==> src/rtl/full_stage_error_ctrl.sv <==
// Error-feedback controller for one network stage: counts incoming error beats,
// tracks buffered error blocks and sequences the tap-update latch/first controls.
module full_stage_error_ctrl #(
  parameter int DATA_W     = 32,
  parameter int CNT_W      = 4,
  parameter int FIFO_DEPTH = 2,
  parameter int PHASES     = 4,
  parameter int WR_HOLD    = 4,
  parameter int LATCH_HOLD = 6,
  parameter int MODE_DLY   = 2,
  localparam int PH_W      = $clog2(PHASES),
  localparam int DEPTH_W   = $clog2(FIFO_DEPTH + 1)
) (
  input  logic               clk,
  input  logic               reset,
  input  logic               flush,
  input  logic [CNT_W-1:0]   error_tap_length,
  input  logic [CNT_W-1:0]   load_length,
  input  logic               state_finish,
  input  logic               read_finish,
  input  logic [DATA_W-1:0]  stage_error,
  input  logic               stage_error_vld,
  input  logic               stage_error_fst,
  output logic               stage_error_rdy,
  output logic               error_valid,
  output logic [DATA_W-1:0]  error_value,
  output logic [CNT_W-1:0]   error_count,
  output logic [CNT_W-1:0]   error_sub_address,
  output logic [PH_W-1:0]    error_phase,
  output logic [PH_W-1:0]    error_phase_read,
  output logic [DEPTH_W-1:0] error_fifo_depth,
  output logic               error_update_mode,
  output logic               error_update_latch,
  output logic               error_update_first,
  output logic               error_finish_tap,
  output logic               stage_error_mode,
  output logic               stage_error_first,
  output logic               error_frame_err
);

  localparam int                 LAT_LEN   = (LATCH_HOLD > MODE_DLY) ? LATCH_HOLD : MODE_DLY;
  localparam logic [DEPTH_W-1:0] DEPTH_MAX = DEPTH_W'(FIFO_DEPTH);
  localparam logic [PH_W-1:0]    PH_LAST   = PH_W'(PHASES - 1);

  logic               accept;
  logic               error_finish;
  logic               full;
  logic               wr_address_vld;
  logic               release_q;
  logic               first_q;
  logic [WR_HOLD:1]   wr_vld_d;
  logic [LAT_LEN:1]   latch_d;
  logic [MODE_DLY:1]  first_d;

  function automatic logic [PH_W-1:0] next_phase(input logic [PH_W-1:0] ph);
    return (ph == PH_LAST) ? '0 : ph + PH_W'(1);
  endfunction

  assign full               = (error_fifo_depth == DEPTH_MAX);
  assign error_update_mode  = (error_fifo_depth != '0);
  assign error_update_first = first_q & error_update_latch;
  assign wr_address_vld     = error_update_latch & ~error_update_first;

  // Ready looks only at the delayed latch/write-address taps, so a fresh
  // update blocks the stream a fixed number of cycles later.
  assign stage_error_rdy = ~wr_vld_d[WR_HOLD] & ~full & ~latch_d[LATCH_HOLD] & ~flush;

  assign accept       = stage_error_vld & stage_error_rdy;
  assign error_valid  = accept;
  assign error_value  = stage_error;
  assign error_finish = accept & (error_count == error_tap_length);

  assign error_finish_tap  = state_finish & error_update_latch;
  assign stage_error_mode  = latch_d[MODE_DLY];
  assign stage_error_first = first_d[MODE_DLY] & latch_d[MODE_DLY];

  // NOTE: sequential state uses non-blocking assignments so every register
  // samples pre-edge values regardless of statement order.
  always_ff @(posedge clk) begin
    if (reset || flush) begin
      error_count        <= '0;
      error_sub_address  <= '0;
      error_phase        <= '0;
      error_phase_read   <= '0;
      error_fifo_depth   <= '0;
      error_update_latch <= 1'b0;
      error_frame_err    <= 1'b0;
      release_q          <= 1'b0;
      first_q            <= 1'b0;
      wr_vld_d           <= '0;
      latch_d            <= '0;
      first_d            <= '0;
    end else begin
      if (accept) begin
        if (stage_error_fst && (error_count != '0))
          error_frame_err <= 1'b1;

        if (stage_error_fst)
          error_count <= (error_tap_length == '0) ? '0 : CNT_W'(1);
        else if (error_finish)
          error_count <= '0;
        else
          error_count <= error_count + CNT_W'(1);

        if (stage_error_fst) begin
          error_sub_address <= (load_length == '0) ? '0 : CNT_W'(1);
        end else if (error_sub_address == load_length) begin
          error_sub_address <= '0;
          error_phase       <= next_phase(error_phase);
        end else begin
          error_sub_address <= error_sub_address + CNT_W'(1);
        end
      end

      // Simultaneous block completion and release cancel out.
      if (error_finish && !release_q)
        error_fifo_depth <= error_fifo_depth + DEPTH_W'(1);
      else if (!error_finish && release_q && (error_fifo_depth != '0))
        error_fifo_depth <= error_fifo_depth - DEPTH_W'(1);

      release_q <= error_update_mode & state_finish;

      if (state_finish)
        error_update_latch <= error_update_mode;

      first_q <= state_finish ? (error_update_mode & read_finish)
                              : (error_update_latch & read_finish);
      if (first_q)
        error_phase_read <= next_phase(error_phase_read);

      wr_vld_d[1] <= wr_address_vld;
      for (int i = 2; i <= WR_HOLD; i++) wr_vld_d[i] <= wr_vld_d[i-1];
      latch_d[1] <= error_update_latch;
      for (int i = 2; i <= LAT_LEN; i++) latch_d[i] <= latch_d[i-1];
      first_d[1] <= first_q;
      for (int i = 2; i <= MODE_DLY; i++) first_d[i] <= first_d[i-1];
    end
  end

endmodule
==> config.mk <==
export PLATFORM = asap7
export DESIGN_NAME = full_stage_error_ctrl
export DESIGN_NICKNAME = d
export VERILOG_FILES = /design/src/rtl/full_stage_error_ctrl.sv
export SDC_FILE = /design/constraint.sdc
export NUM_CORES = 1
export LEC_CHECK = 0
export BUFFER_PORTS_ARGS = -buffer_cell BUFx4_ASAP7_75t_R
export CORE_MARGIN = 1
export CORE_UTILIZATION = 46
export CORNER = WC
export DETAILED_ROUTE_END_ITERATION = 8
export PLACE_DENSITY = 0.81
export SLEW_MARGIN = 25
export SYNTH_ARGS = -nofsm -noshare
export SYNTH_HDL_FRONTEND = slang
export SYNTH_SLANG_ARGS = --single-unit
==> constraint.sdc <==
# times in ps, capacitances in fF
create_clock -name clk -period 420 [get_ports clk]
set_input_delay 105 -clock clk [delete_from_list [all_inputs] [get_ports clk]]
set_output_delay 105 -clock clk [all_outputs]
set_load 1 [all_outputs]
Word level (Yosys, flattened, before mapping). Index checks and enable logic that the tools add are counted.

Register bits: 30. Input bits: 47. Output and inout port bits: 55. Logic and storage cells: 66.

Add/subtract/negate cells: 6. Eq/ne operators: 5. Muxes and demuxes: 11. Bitwise logic cells: 18. Reductions and logical operators: 14.

Operators by type and width (number): 2-to-1 mux 4 bit (4); AND 1 bit (12); adder 4 x 1 -> 4 bit, second input constant (2); equality test 4 bit (2); zero test 4 bit (2); 2-to-1 mux 2 bit (4); adder 2 x 1 -> 2 bit, second input constant (3); equality test 2 bit, second input constant (3); inverter 1 bit (6); logical AND 1 bit (4); nonzero test 2 bit (2); nonzero test 4 bit (1); 2-to-1 mux 1 bit (3); AND reduction 3 bit (1); zero test 1 bit (2); AND reduction 2 bit (1); subtractor 2 x 1 -> 2 bit, second input constant (1); logical OR 1 bit (1).

Longest topological paths before layout. Gate-level depths: netlist of the first run.

Word-level depth: 12. Mapped depth: 9. Mapped depth without buffers: 6.

Worst setup path before layout of the first run. OpenSTA, ideal clock, no wires.

Path type: register to register. Start: register error_count[0]. End: register error_fifo_depth[1]. Library setup time: 28.3 ps. Data arrival time: 342.1 ps. Data required time: 391.7 ps. Setup slack: 49.6 ps. Cell stages (with the launch flop): 6. Path buffers: 0. Cells stage by stage: DFFHQNx1 -> XOR2x2 -> AND4x2 -> AND5x1 -> OA21x2 -> OA21x2.

Word-level cells in the longest chain between the ends: 6. Elaborated cells between the ends (all ways): 8. Classes of those cells: 1 x eq/ne; 1 x mux; 1 x bitwise; 5 x reduce/logical.

Ends and longest elaborated chain: from (decl) (RTL line 27) `output logic [CNT_W-1:0] error_count,`; from (signal assigned) (RTL line 99) `error_count <= (error_tap_length == '0) ? '0 : CNT_W'(1);`; from (signal assigned) (RTL line 103) `error_count <= error_count + CNT_W'(1);`; equality test 4 bit (*) (RTL line 71) `assign error_finish = accept & (error_count == error_tap_length);`; AND 1 bit (*) (RTL line 71); zero test 1 bit (RTL line 118) `else if (!error_finish && release_q && (error_fifo_depth != '0))`; logical AND 1 bit (2 in a row) (RTL line 118); nonzero test 2 bit (no source line); to (signal assigned) (RTL line 117) `error_fifo_depth <= error_fifo_depth + DEPTH_W'(1);`; to (signal assigned) (RTL line 119) `error_fifo_depth <= error_fifo_depth - DEPTH_W'(1);`; to (decl) (RTL line 31) `output logic [DEPTH_W-1:0] error_fifo_depth,`.

Mark *: on every way between the ends. The rest lies on a longest branch, timed or not. A chain may end at the register's enable or synchronous reset.

Worst setup path after layout of the first run.
Start: register error_fifo_depth[0]. End: output port error_valid.

Word-level cells in the longest chain between the ends: 6.

Ends and longest elaborated chain: equality test 2 bit (RTL line 59) `assign full = (error_fifo_depth == DEPTH_MAX);`; inverter 1 bit (RTL line 66) `assign stage_error_rdy = ~wr_vld_d[WR_HOLD] & ~full & ~latch_d[LATCH_HOLD] & ~flush;`; AND 1 bit (3 in a row) (RTL line 66); AND 1 bit (RTL line 68) `assign accept = stage_error_vld & stage_error_rdy;`; to (decl) (RTL line 25) `output logic error_valid,`.

Every way passes these cells.

==> results of run 1 <==
-- cells by family (layout without fill, tap and decap cells) --
kind of cell	Yosys count	after routing	synth area share
compound gates	22	22	0.104
xor+xnor	13	13	0.0881
buf+inv	66	82	0.200
flops	30	30	0.369
simple gates	61	61	0.239
-- layout make-up --
cell class | count | share of cell area
clock inverter | 2 | 0.00532
timing repair buffer | 51 | 0.186
multi-input combinational | 96 | 0.374
inverter | 23 | 0.0431
clock buffer | 6 | 0.0175
tap | 52 | 0.0553
sequential | 30 | 0.319
-- per-stage QoR --
step | power [mW] | hold WS [ps]
detailed placement | 0.0833 | 72.1
global route | 0.122 | 55.6
CTS | 0.120 | 60.8
finish | 0.119 | 62.4
floorplan | 0.0832 | 71.7
global placement | 0.0831 | 72.0
-- cells in the mapped netlist --
| cell | n | area [sq um] |
|---|---|---|
| XOR2x2 | 9 | 1.44 |
| NAND2x1 | 1 | 0.0875 |
| AND4x2 | 1 | 0.117 |
| NAND2x2 | 1 | 0.146 |
| BUFx2 | 39 | 2.84 |
| INVx2 | 1 | 0.0583 |
| OR3x1 | 6 | 0.525 |
| AND5x1 | 3 | 0.350 |
| AOI211x1 | 2 | 0.350 |
| AND2x2 | 12 | 1.05 |
| INVx8 | 1 | 0.146 |
| OAI21x1 | 1 | 0.117 |
| XNOR2x2 | 4 | 0.642 |
| AO32x1 | 3 | 0.350 |
| BUFx12f | 2 | 0.525 |
| INVx5 | 1 | 0.102 |
| NOR2x1 | 18 | 1.57 |
| AND3x2 | 1 | 0.102 |
| OR2x2 | 1 | 0.0875 |
| AND4x1 | 5 | 0.510 |
| OR5x1 | 1 | 0.117 |
| OR4x1 | 2 | 0.204 |
| INVx1 | 20 | 0.875 |
| DFFHQNx1 | 30 | 8.75 |
| AO22x1 | 1 | 0.131 |
| OA211x2 | 3 | 0.350 |
| AND3x1 | 9 | 0.787 |
| BUFx3 | 2 | 0.175 |
| AO21x1 | 4 | 0.350 |
| OA21x2 | 8 | 0.816 |
-- cell usage in the layout, fill, tap and decap left out, types with 5 or more instances in the layout --
master,n
BUFx4,34
DFFHQNx1,30
INVx1,20
NOR2x1,18
BUFx2,16
AND2x2,12
AND3x1,9
XOR2x2,9
OA21x2,8
OR3x1,6
AND4x1,5
BUFx6f,5
-- registers in the layout, indices dropped and copies added, names as in the netlist --
name / flops
error_update_latch: 1
error_frame_err: 1
release_q: 1
wr_vld_d: 4
error_count: 4
first_q: 1
error_phase_read: 2
error_phase: 2
error_fifo_depth: 2
error_sub_address: 4
first_d: 2
latch_d: 6
-- power groups by stage --
stage               clock network (mW)  registers, mW  logic [mW]
finish                          0.0378         0.0672      0.0139
global route                    0.0404         0.0672      0.0145
CTS                             0.0384         0.0672      0.0140
detailed placement                   0         0.0701      0.0131
global placement                     0         0.0701      0.0130
floorplan                            0         0.0700      0.0132
-- repair_timing --
action                     in CTS  in global routing
pin swaps                       2                  3
setup endpoints to repair       3                  5
setup buffers                   4                  4
resized for setup               7                  5
-- critical path: stages, from the launching register on --
cell	delay, ps
DFFHQNx1	118
INVx8	18
OA211x2	59
NAND2x2	29
INVx5	14
BUFx6f	24
-- metal layers --
metal / GRT usage / wire, um / vias up
M4: 0.0354 / 52 / 76
M3: 0.0986 / 163 / 111
M7: 0 / 0 / -
M1: - / - / 617
M5: 0.0350 / 29 / 12
M6: 0.00467 / 1 / 0
M2: 0.117 / 141 / 739
-- worst paths after layout --
path | endpoint | cells past startpoint
worst max-delay path | error_valid | 5
worst min-delay path | release_q | 2
worst max register to register | error_fifo_depth[0] | 7
worst min register to register | latch_d[2] | 1
==> flow_metrics.tcl, run 1 <==
set metrics [dict create \
    drive_gt1_frac 0.495 \
    syn_area_per_cell_sq_um 0.123 \
    dpl.hpwl_um 300 \
    cts_root_buf "BUFx2" \
    leakage_nw 410 \
    grt_setup_unrepaired "yes" \
    synth_seq_area_share 0.369 \
    stdcell_area_sq_um 27.4 \
    cp-end-kind "output pin" \
    port_buffers 37 \
    setup_viol 2 \
    slew_viol_final 0 \
    grt_pass1_wl_um 625 \
    grt_pass1_vias 1487 \
    dpl_cell_area_sq_um 25.9 \
    fin_nets 254 \
    drtPass1Iterations 3 \
    dpl_worst_slack_ps 12.5 \
    path_max_fanout 2 \
    grtUsageTotal 0.0582 \
    insertedDiodeCount 0 \
    fin_crit_sh 1.05 \
    p_sw_mw 0.0298 \
    avgViaCountPerCell 5.98 \
    hold_class "input port to flop" \
    multi_input_area_sq_um 10.3 \
    syn-cell-area_sq_um 23.7 \
    r2r_slack_ps 18 \
    wl_per_cell_um 1.48 \
    drt_iter0_markers 32 \
    routed_wl_um 386 \
    worst_slew_pin_slew_ps 169 \
    num_vias 1555 \
    hold_viol_final 0 \
    synth_cell_types 30 \
    p_per_area_mw_per_mm2 4340 \
    final.setup_skew_ps 7.43 \
    startpoint "error_fifo_depth[0]" \
    drc_errors 0 \
    die_x_um 9.17 \
    cp.required_ps 315 \
    postCtsHoldBufs 0 \
    core_area_sq_um 50.0 \
    fin_tns_setup_ps -34.1 \
    start_kind "flop" \
    grt_max_degree 18 \
    start_util 0.473 \
    worstSetupPathType "flop to output pin" \
    r2r_start "error_fifo_depth[0]" \
    status "complete, but fails checks" \
    power.internal_mw 0.0887 \
    die_area_sq_um 84.2 \
    synthToLayoutAreaGrowth_pct 15.8 \
    violations "setup timing" \
    clock_sink_count 30 \
    combinationalPowerShare 0.117 \
    dp_cells 245 \
    layout.cells.non_filler 260 \
    fmax_mhz 2260 \
    cts_buffers 5 \
    gp_congestion 0.498 \
    std_cell_rows 26 \
    crit_arrival_ps 338 \
    htreeDepth 2 \
    synth_nets 239 \
    period_minus_slack_ps 443 \
    grt_overflow 0 \
    cap_violations 0 \
    peakVddDrop_mv 1.02 \
    cts_tree "built" \
    drtAntennaViolNets 0 \
    cts_buffer_depth 2 \
    syn_inst 192 \
    relSlewSlack 0.473 \
    path_clk_slew_ps 46 \
    switching_share 0.251 \
    min_from "state_finish" \
    pwr-share-clk 0.318 \
    regArea_sq_um 8.75 \
    die_h_um 9.17 \
    yosysWarnings 1 \
    power_frac_seq 0.565 \
    fill_cells 245 \
    fin_ws_ps -22.8 \
    final_util 0.548 \
    ios 102 \
    synth-seq-cells 30 \
    clock_latency_ps 76 \
]
Power figures use the tool's default switching activity.
==> run 2, diff against run 1 <==
SKIP_CTS_REPAIR_TIMING = 1   (was unset)
==> flow_metrics.tcl, run 2 (synthesized netlist as in run 1, its figures left out) <==
set metrics [dict create \
    switching_share 0.251 \
    worstSetupPathType "flop to output pin" \
    crit_arrival_ps 343 \
    drtPass1Iterations 2 \
    grt_pass1_vias 1442 \
    slew_viol_final 0 \
    status "complete, but fails checks" \
    wl_per_cell_um 1.46 \
    cts_root_buf "BUFx2" \
    clock_sink_count 30 \
    path_max_fanout 3 \
    layout.cells.non_filler 258 \
    wl_m3_um 155 \
    wl_m4_um 47 \
    drtAntennaViolNets 0 \
    die_area_sq_um 84.2 \
    fill_cells 248 \
    avgViaCountPerCell 5.97 \
    cp-end-kind "output pin" \
    p_per_area_mw_per_mm2 4390 \
    ios 102 \
    final.setup_skew_ps 6.70 \
    dpl_cell_area_sq_um 25.9 \
    die_x_um 9.17 \
    stdcell_area_sq_um 27.2 \
    core_area_sq_um 50.0 \
    dpl.hpwl_um 300 \
    peakVddDrop_mv 1.02 \
    drt_iter0_markers 43 \
    r2r_slack_ps 27 \
    dp_cells 245 \
    start_kind "flop" \
    violations "setup timing" \
    insertedDiodeCount 0 \
    cts_buffer_depth 2 \
    period_minus_slack_ps 448 \
    worstRegToRegCells 7 \
    cts_buffers 5 \
    critPathSlowestCell "DFFHQNx1" \
    fmax_mhz 2230 \
    synthToLayoutAreaGrowth_pct 14.7 \
    combinationalPowerShare 0.118 \
    fin_crit_sh 1.07 \
    p_sw_mw 0.0299 \
    cts_tree "built" \
    cap_violations 0 \
    start_util 0.473 \
    hold_depth 2 \
    clock_latency_ps 75 \
    drc_errors 0 \
    grtUsageTotal 0.0565 \
    htreeDepth 2 \
    relSlewSlack 0.464 \
    grt_setup_unrepaired "yes" \
    num_vias 1541 \
    fin_ws_ps -27.6 \
    die_h_um 9.17 \
    cpPeakStageDelay_ps 117 \
    pwr-share-clk 0.318 \
    largest-register "latch_d" \
    path_clk_slew_ps 47 \
    grt_max_degree 18 \
    startpoint "error_fifo_depth[0]" \
    drive_gt1_frac 0.485 \
    hold_class "input port to flop" \
    std_cell_rows 26 \
    port_buffers 37 \
    hold_viol_final 0 \
    r2r_start "error_fifo_depth[0]" \
    grt_pass1_wl_um 612 \
    layout_common_cells "BUFx4 (35), DFFHQNx1 (30), INVx1 (20), NOR2x1 (18), BUFx2 (15)" \
    power_frac_seq 0.564 \
    mostFrequentLayoutCell "BUFx4" \
    routed_wl_um 377 \
    largest_reg_flops 6 \
    crit_path_end "error_valid" \
    power.internal_mw 0.0888 \
    worst_slew_pin_slew_ps 172 \
    regToRegEndpoint "error_fifo_depth[0]" \
    cp.required_ps 315 \
    grt_overflow 0 \
    dpl_worst_slack_ps 12.5 \
    setup_viol 3 \
    fin_nets 252 \
    leakage_nw 400 \
    gp_congestion 0.498 \
    wl_m2_um 144 \
    worstPathCellList "INVx8, OA211x2, NAND2x2, INVx5, BUFx6f" \
]
run 2: how the worst min path moves through the flow:
stage,to,startpoint,slack (ps)
finish,release_q,state_finish,62
global route,release_q,state_finish,56
CTS,release_q,state_finish,61
detailed placement,wr_vld_d[2],wr_vld_d[1],72
global placement,wr_vld_d[4],wr_vld_d[3],72
floorplan,first_d[2],first_d[1],72
run 2: per-stage QoR:
| stage | total power, mW | utilization | setup TNS, ps | hold WS (ps) |
|---|---|---|---|---|
| finish | 0.119 | 0.543 | -66.5 | 61.8 |
| floorplan | 0.0832 | - | 0 | 71.7 |
| detailed placement | 0.0833 | 0.518 | 0 | 72.1 |
| CTS | 0.119 | 0.531 | -104 | 60.8 |
| global placement | 0.0831 | 0.518 | 0 | 72.0 |
| global route | 0.122 | 0.543 | -102 | 55.6 |
run 2: critical path: cells and delay by family, from the launching register on:
| family | cells | cell delay, ps |
|---|---|---|
| compound gates | 1 | 59 |
| flops | 1 | 117 |
| simple gates | 1 | 31 |
| buf+inv | 3 | 59 |
run 2: layout make-up:
cell class / count / area, sq um / area share
Clock buffer: 6 / 0.481 / 0.0177
Tap cell: 52 / 1.52 / 0.0558
Multi-Input combinational cell: 96 / 10.2 / 0.376
Timing Repair Buffer: 49 / 4.88 / 0.180
Inverter: 23 / 1.18 / 0.0435
Clock inverter: 2 / 0.146 / 0.00537
Sequential cell: 30 / 8.75 / 0.322
run 2: layer usage:
layer	up-vias	global-route usage	part of all wire
M5	12	0.0350	0.077
M3	110	0.0931	0.41
M6	0	0.00467	0.0027
M2	729	0.115	0.38
M1	613	-	-
M7	-	0	0
M4	77	0.0345	0.12
run 2: power groups by stage:
stage / logic, mW / registers (mW) / clock network, mW
6_report: 0.0141 / 0.0672 / 0.0379
3_3_place_gp: 0.0130 / 0.0701 / 0
3_5_place_dp: 0.0131 / 0.0701 / 0
5_1_grt: 0.0146 / 0.0672 / 0.0404
2_1_floorplan: 0.0132 / 0.0700 / 0
4_1_cts: 0.0132 / 0.0672 / 0.0384
==> run 3, diff against run 2 <==
CORE_UTILIZATION = 47   (was 46)
CTS_BUF_LIST = BUFx2_ASAP7_75t_R BUFx4_ASAP7_75t_R BUFx8_ASAP7_75t_R   (was unset)
PLACE_DENSITY = 0.83   (was 0.81)
==> flow_metrics.tcl, run 3 (synthesized netlist as in run 1, its figures left out) <==
set metrics [dict create \
    fin_crit_sh 1.07 \
    gp_congestion 0.501 \
    std_cell_rows 25 \
    r2r_start "error_fifo_depth[0]" \
    core_area_sq_um 47.4 \
    dpl_cell_area_sq_um 25.8 \
    peakVddDrop_mv 0.983 \
    htreeDepth 2 \
    dpl_worst_slack_ps 11.0 \
    grt_util_m4 0.0344 \
    relSlewSlack 0.487 \
    fmax_mhz 2230 \
    fill_cells 249 \
    path_clk_slew_ps 45 \
    fin_hold_ws_ps 66.3 \
    cp-end-kind "output pin" \
    regToRegEndpoint "error_fifo_depth[0]" \
    cp.required_ps 315 \
    num_vias 1510 \
    routed_wl_um 362 \
    start_kind "flop" \
    clock_latency_ps 74 \
    period_minus_slack_ps 449 \
    drive_gt1_frac 0.485 \
    fin_nets 253 \
    grt_most_used_layer "M2" \
    final_util 0.572 \
    cap_violations 0 \
    worstRegToRegCells 8 \
    die_x_um 9.10 \
    slew_viol_final 0 \
    crit_arrival_ps 344 \
    wl_per_cell_um 1.41 \
    path_max_fanout 4 \
    setup_viol 3 \
    fin_ws_ps -28.9 \
    p_per_area_mw_per_mm2 4410 \
    worst_slew_pin_slew_ps 164 \
    grtUsageTotal 0.0568 \
    grt_overflow 0 \
    port_buffers 37 \
    wl_m2_um 140 \
    cts_buffers 5 \
    use_m2 0.119 \
    grt_use_m3 0.0944 \
    cts_buffer_depth 2 \
    status "complete, but fails checks" \
    crit_path_end "error_valid" \
    drtPass1Iterations 2 \
    grt_pass1_vias 1386 \
    largest_reg_flops 6 \
    grt_max_degree 18 \
    violations "setup timing" \
    wl_m4_um 40 \
    worstSetupPathType "flop to output pin" \
    avgViaCountPerCell 5.90 \
    dp_cells 242 \
    insertedDiodeCount 0 \
    hold_class "input port to flop" \
    multi_input_area_sq_um 10.2 \
    wl_m3_um 151 \
    largest-register "latch_d" \
    layout.cells.non_filler 256 \
    ios 102 \
    min_from "state_finish" \
    die_area_sq_um 82.8 \
    hold_viol_final 0 \
    final.setup_skew_ps 6.77 \
    cts_root_buf "BUFx2" \
    leakage_nw 399 \
    clock_sink_count 30 \
    stdcell_area_sq_um 27.1 \
    die_h_um 9.10 \
    startpoint "error_fifo_depth[0]" \
    dpl.hpwl_um 282 \
    drc_errors 0 \
    r2r_slack_ps 3 \
    drtAntennaViolNets 0 \
    grt_pass1_wl_um 576 \
    cts_tree "built" \
    power_mw 0.119 \
    mostFrequentLayoutCell "BUFx4" \
    synthToLayoutAreaGrowth_pct 14.4 \
    start_util 0.500 \
    regArea_sq_um 8.75 \
    fin_tns_setup_ps -56.7 \
    drt_iter0_markers 36 \
    grt_setup_unrepaired "yes" \
    layout_common_cells "BUFx4 (35), DFFHQNx1 (30), INVx1 (20), NOR2x1 (18), BUFx2 (17)" \
]
run 3: cell count changes in the layout (fill, tap and decap cells not counted), sizes merged:
cell,change
BUF,+1
INV,-1
run 3: layer usage:
metal	vias to the layer above	part of all wire
M7	-	0
M2	735	0.39
M3	71	0.42
M5	10	0.077
M4	80	0.11
M1	614	-
M6	0	0.0028
run 3: layout make-up:
type	count	share of cell area
Clock buffer	6	0.0199
Clock inverter	1	0.00269
Inverter	23	0.0436
Multi-Input combinational cell	96	0.377
Sequential cell	30	0.323
Tap cell	50	0.0538
Timing Repair Buffer	50	0.180
run 3: how the worst min path moves through the flow:
stage / to / slack [ps] / cells after the start
floorplan: first_d[2] / 72 / 1
global placement: latch_d[5] / 72 / 1
detailed placement: latch_d[2] / 72 / 1
CTS: release_q / 64 / 2
global route: first_q / 60 / 2
finish: release_q / 66 / 2
run 3: critical path: stages (launching register included):
cell and delay, ps:
DFFHQNx1 117, INVx8 18, OA211x2 60, NAND2x2 32, INVx5 16, BUFx6f 26
run 3: where the power goes:
group | switching [mW] | total [mW] | leakage [nW] | internal (mW)
clock | 0.0216 | 0.0381 | 9.08 | 0.0165
sequential | 0.000498 | 0.0672 | 75.5 | 0.0667
combinational | 0.00596 | 0.0141 | 314 | 0.00778
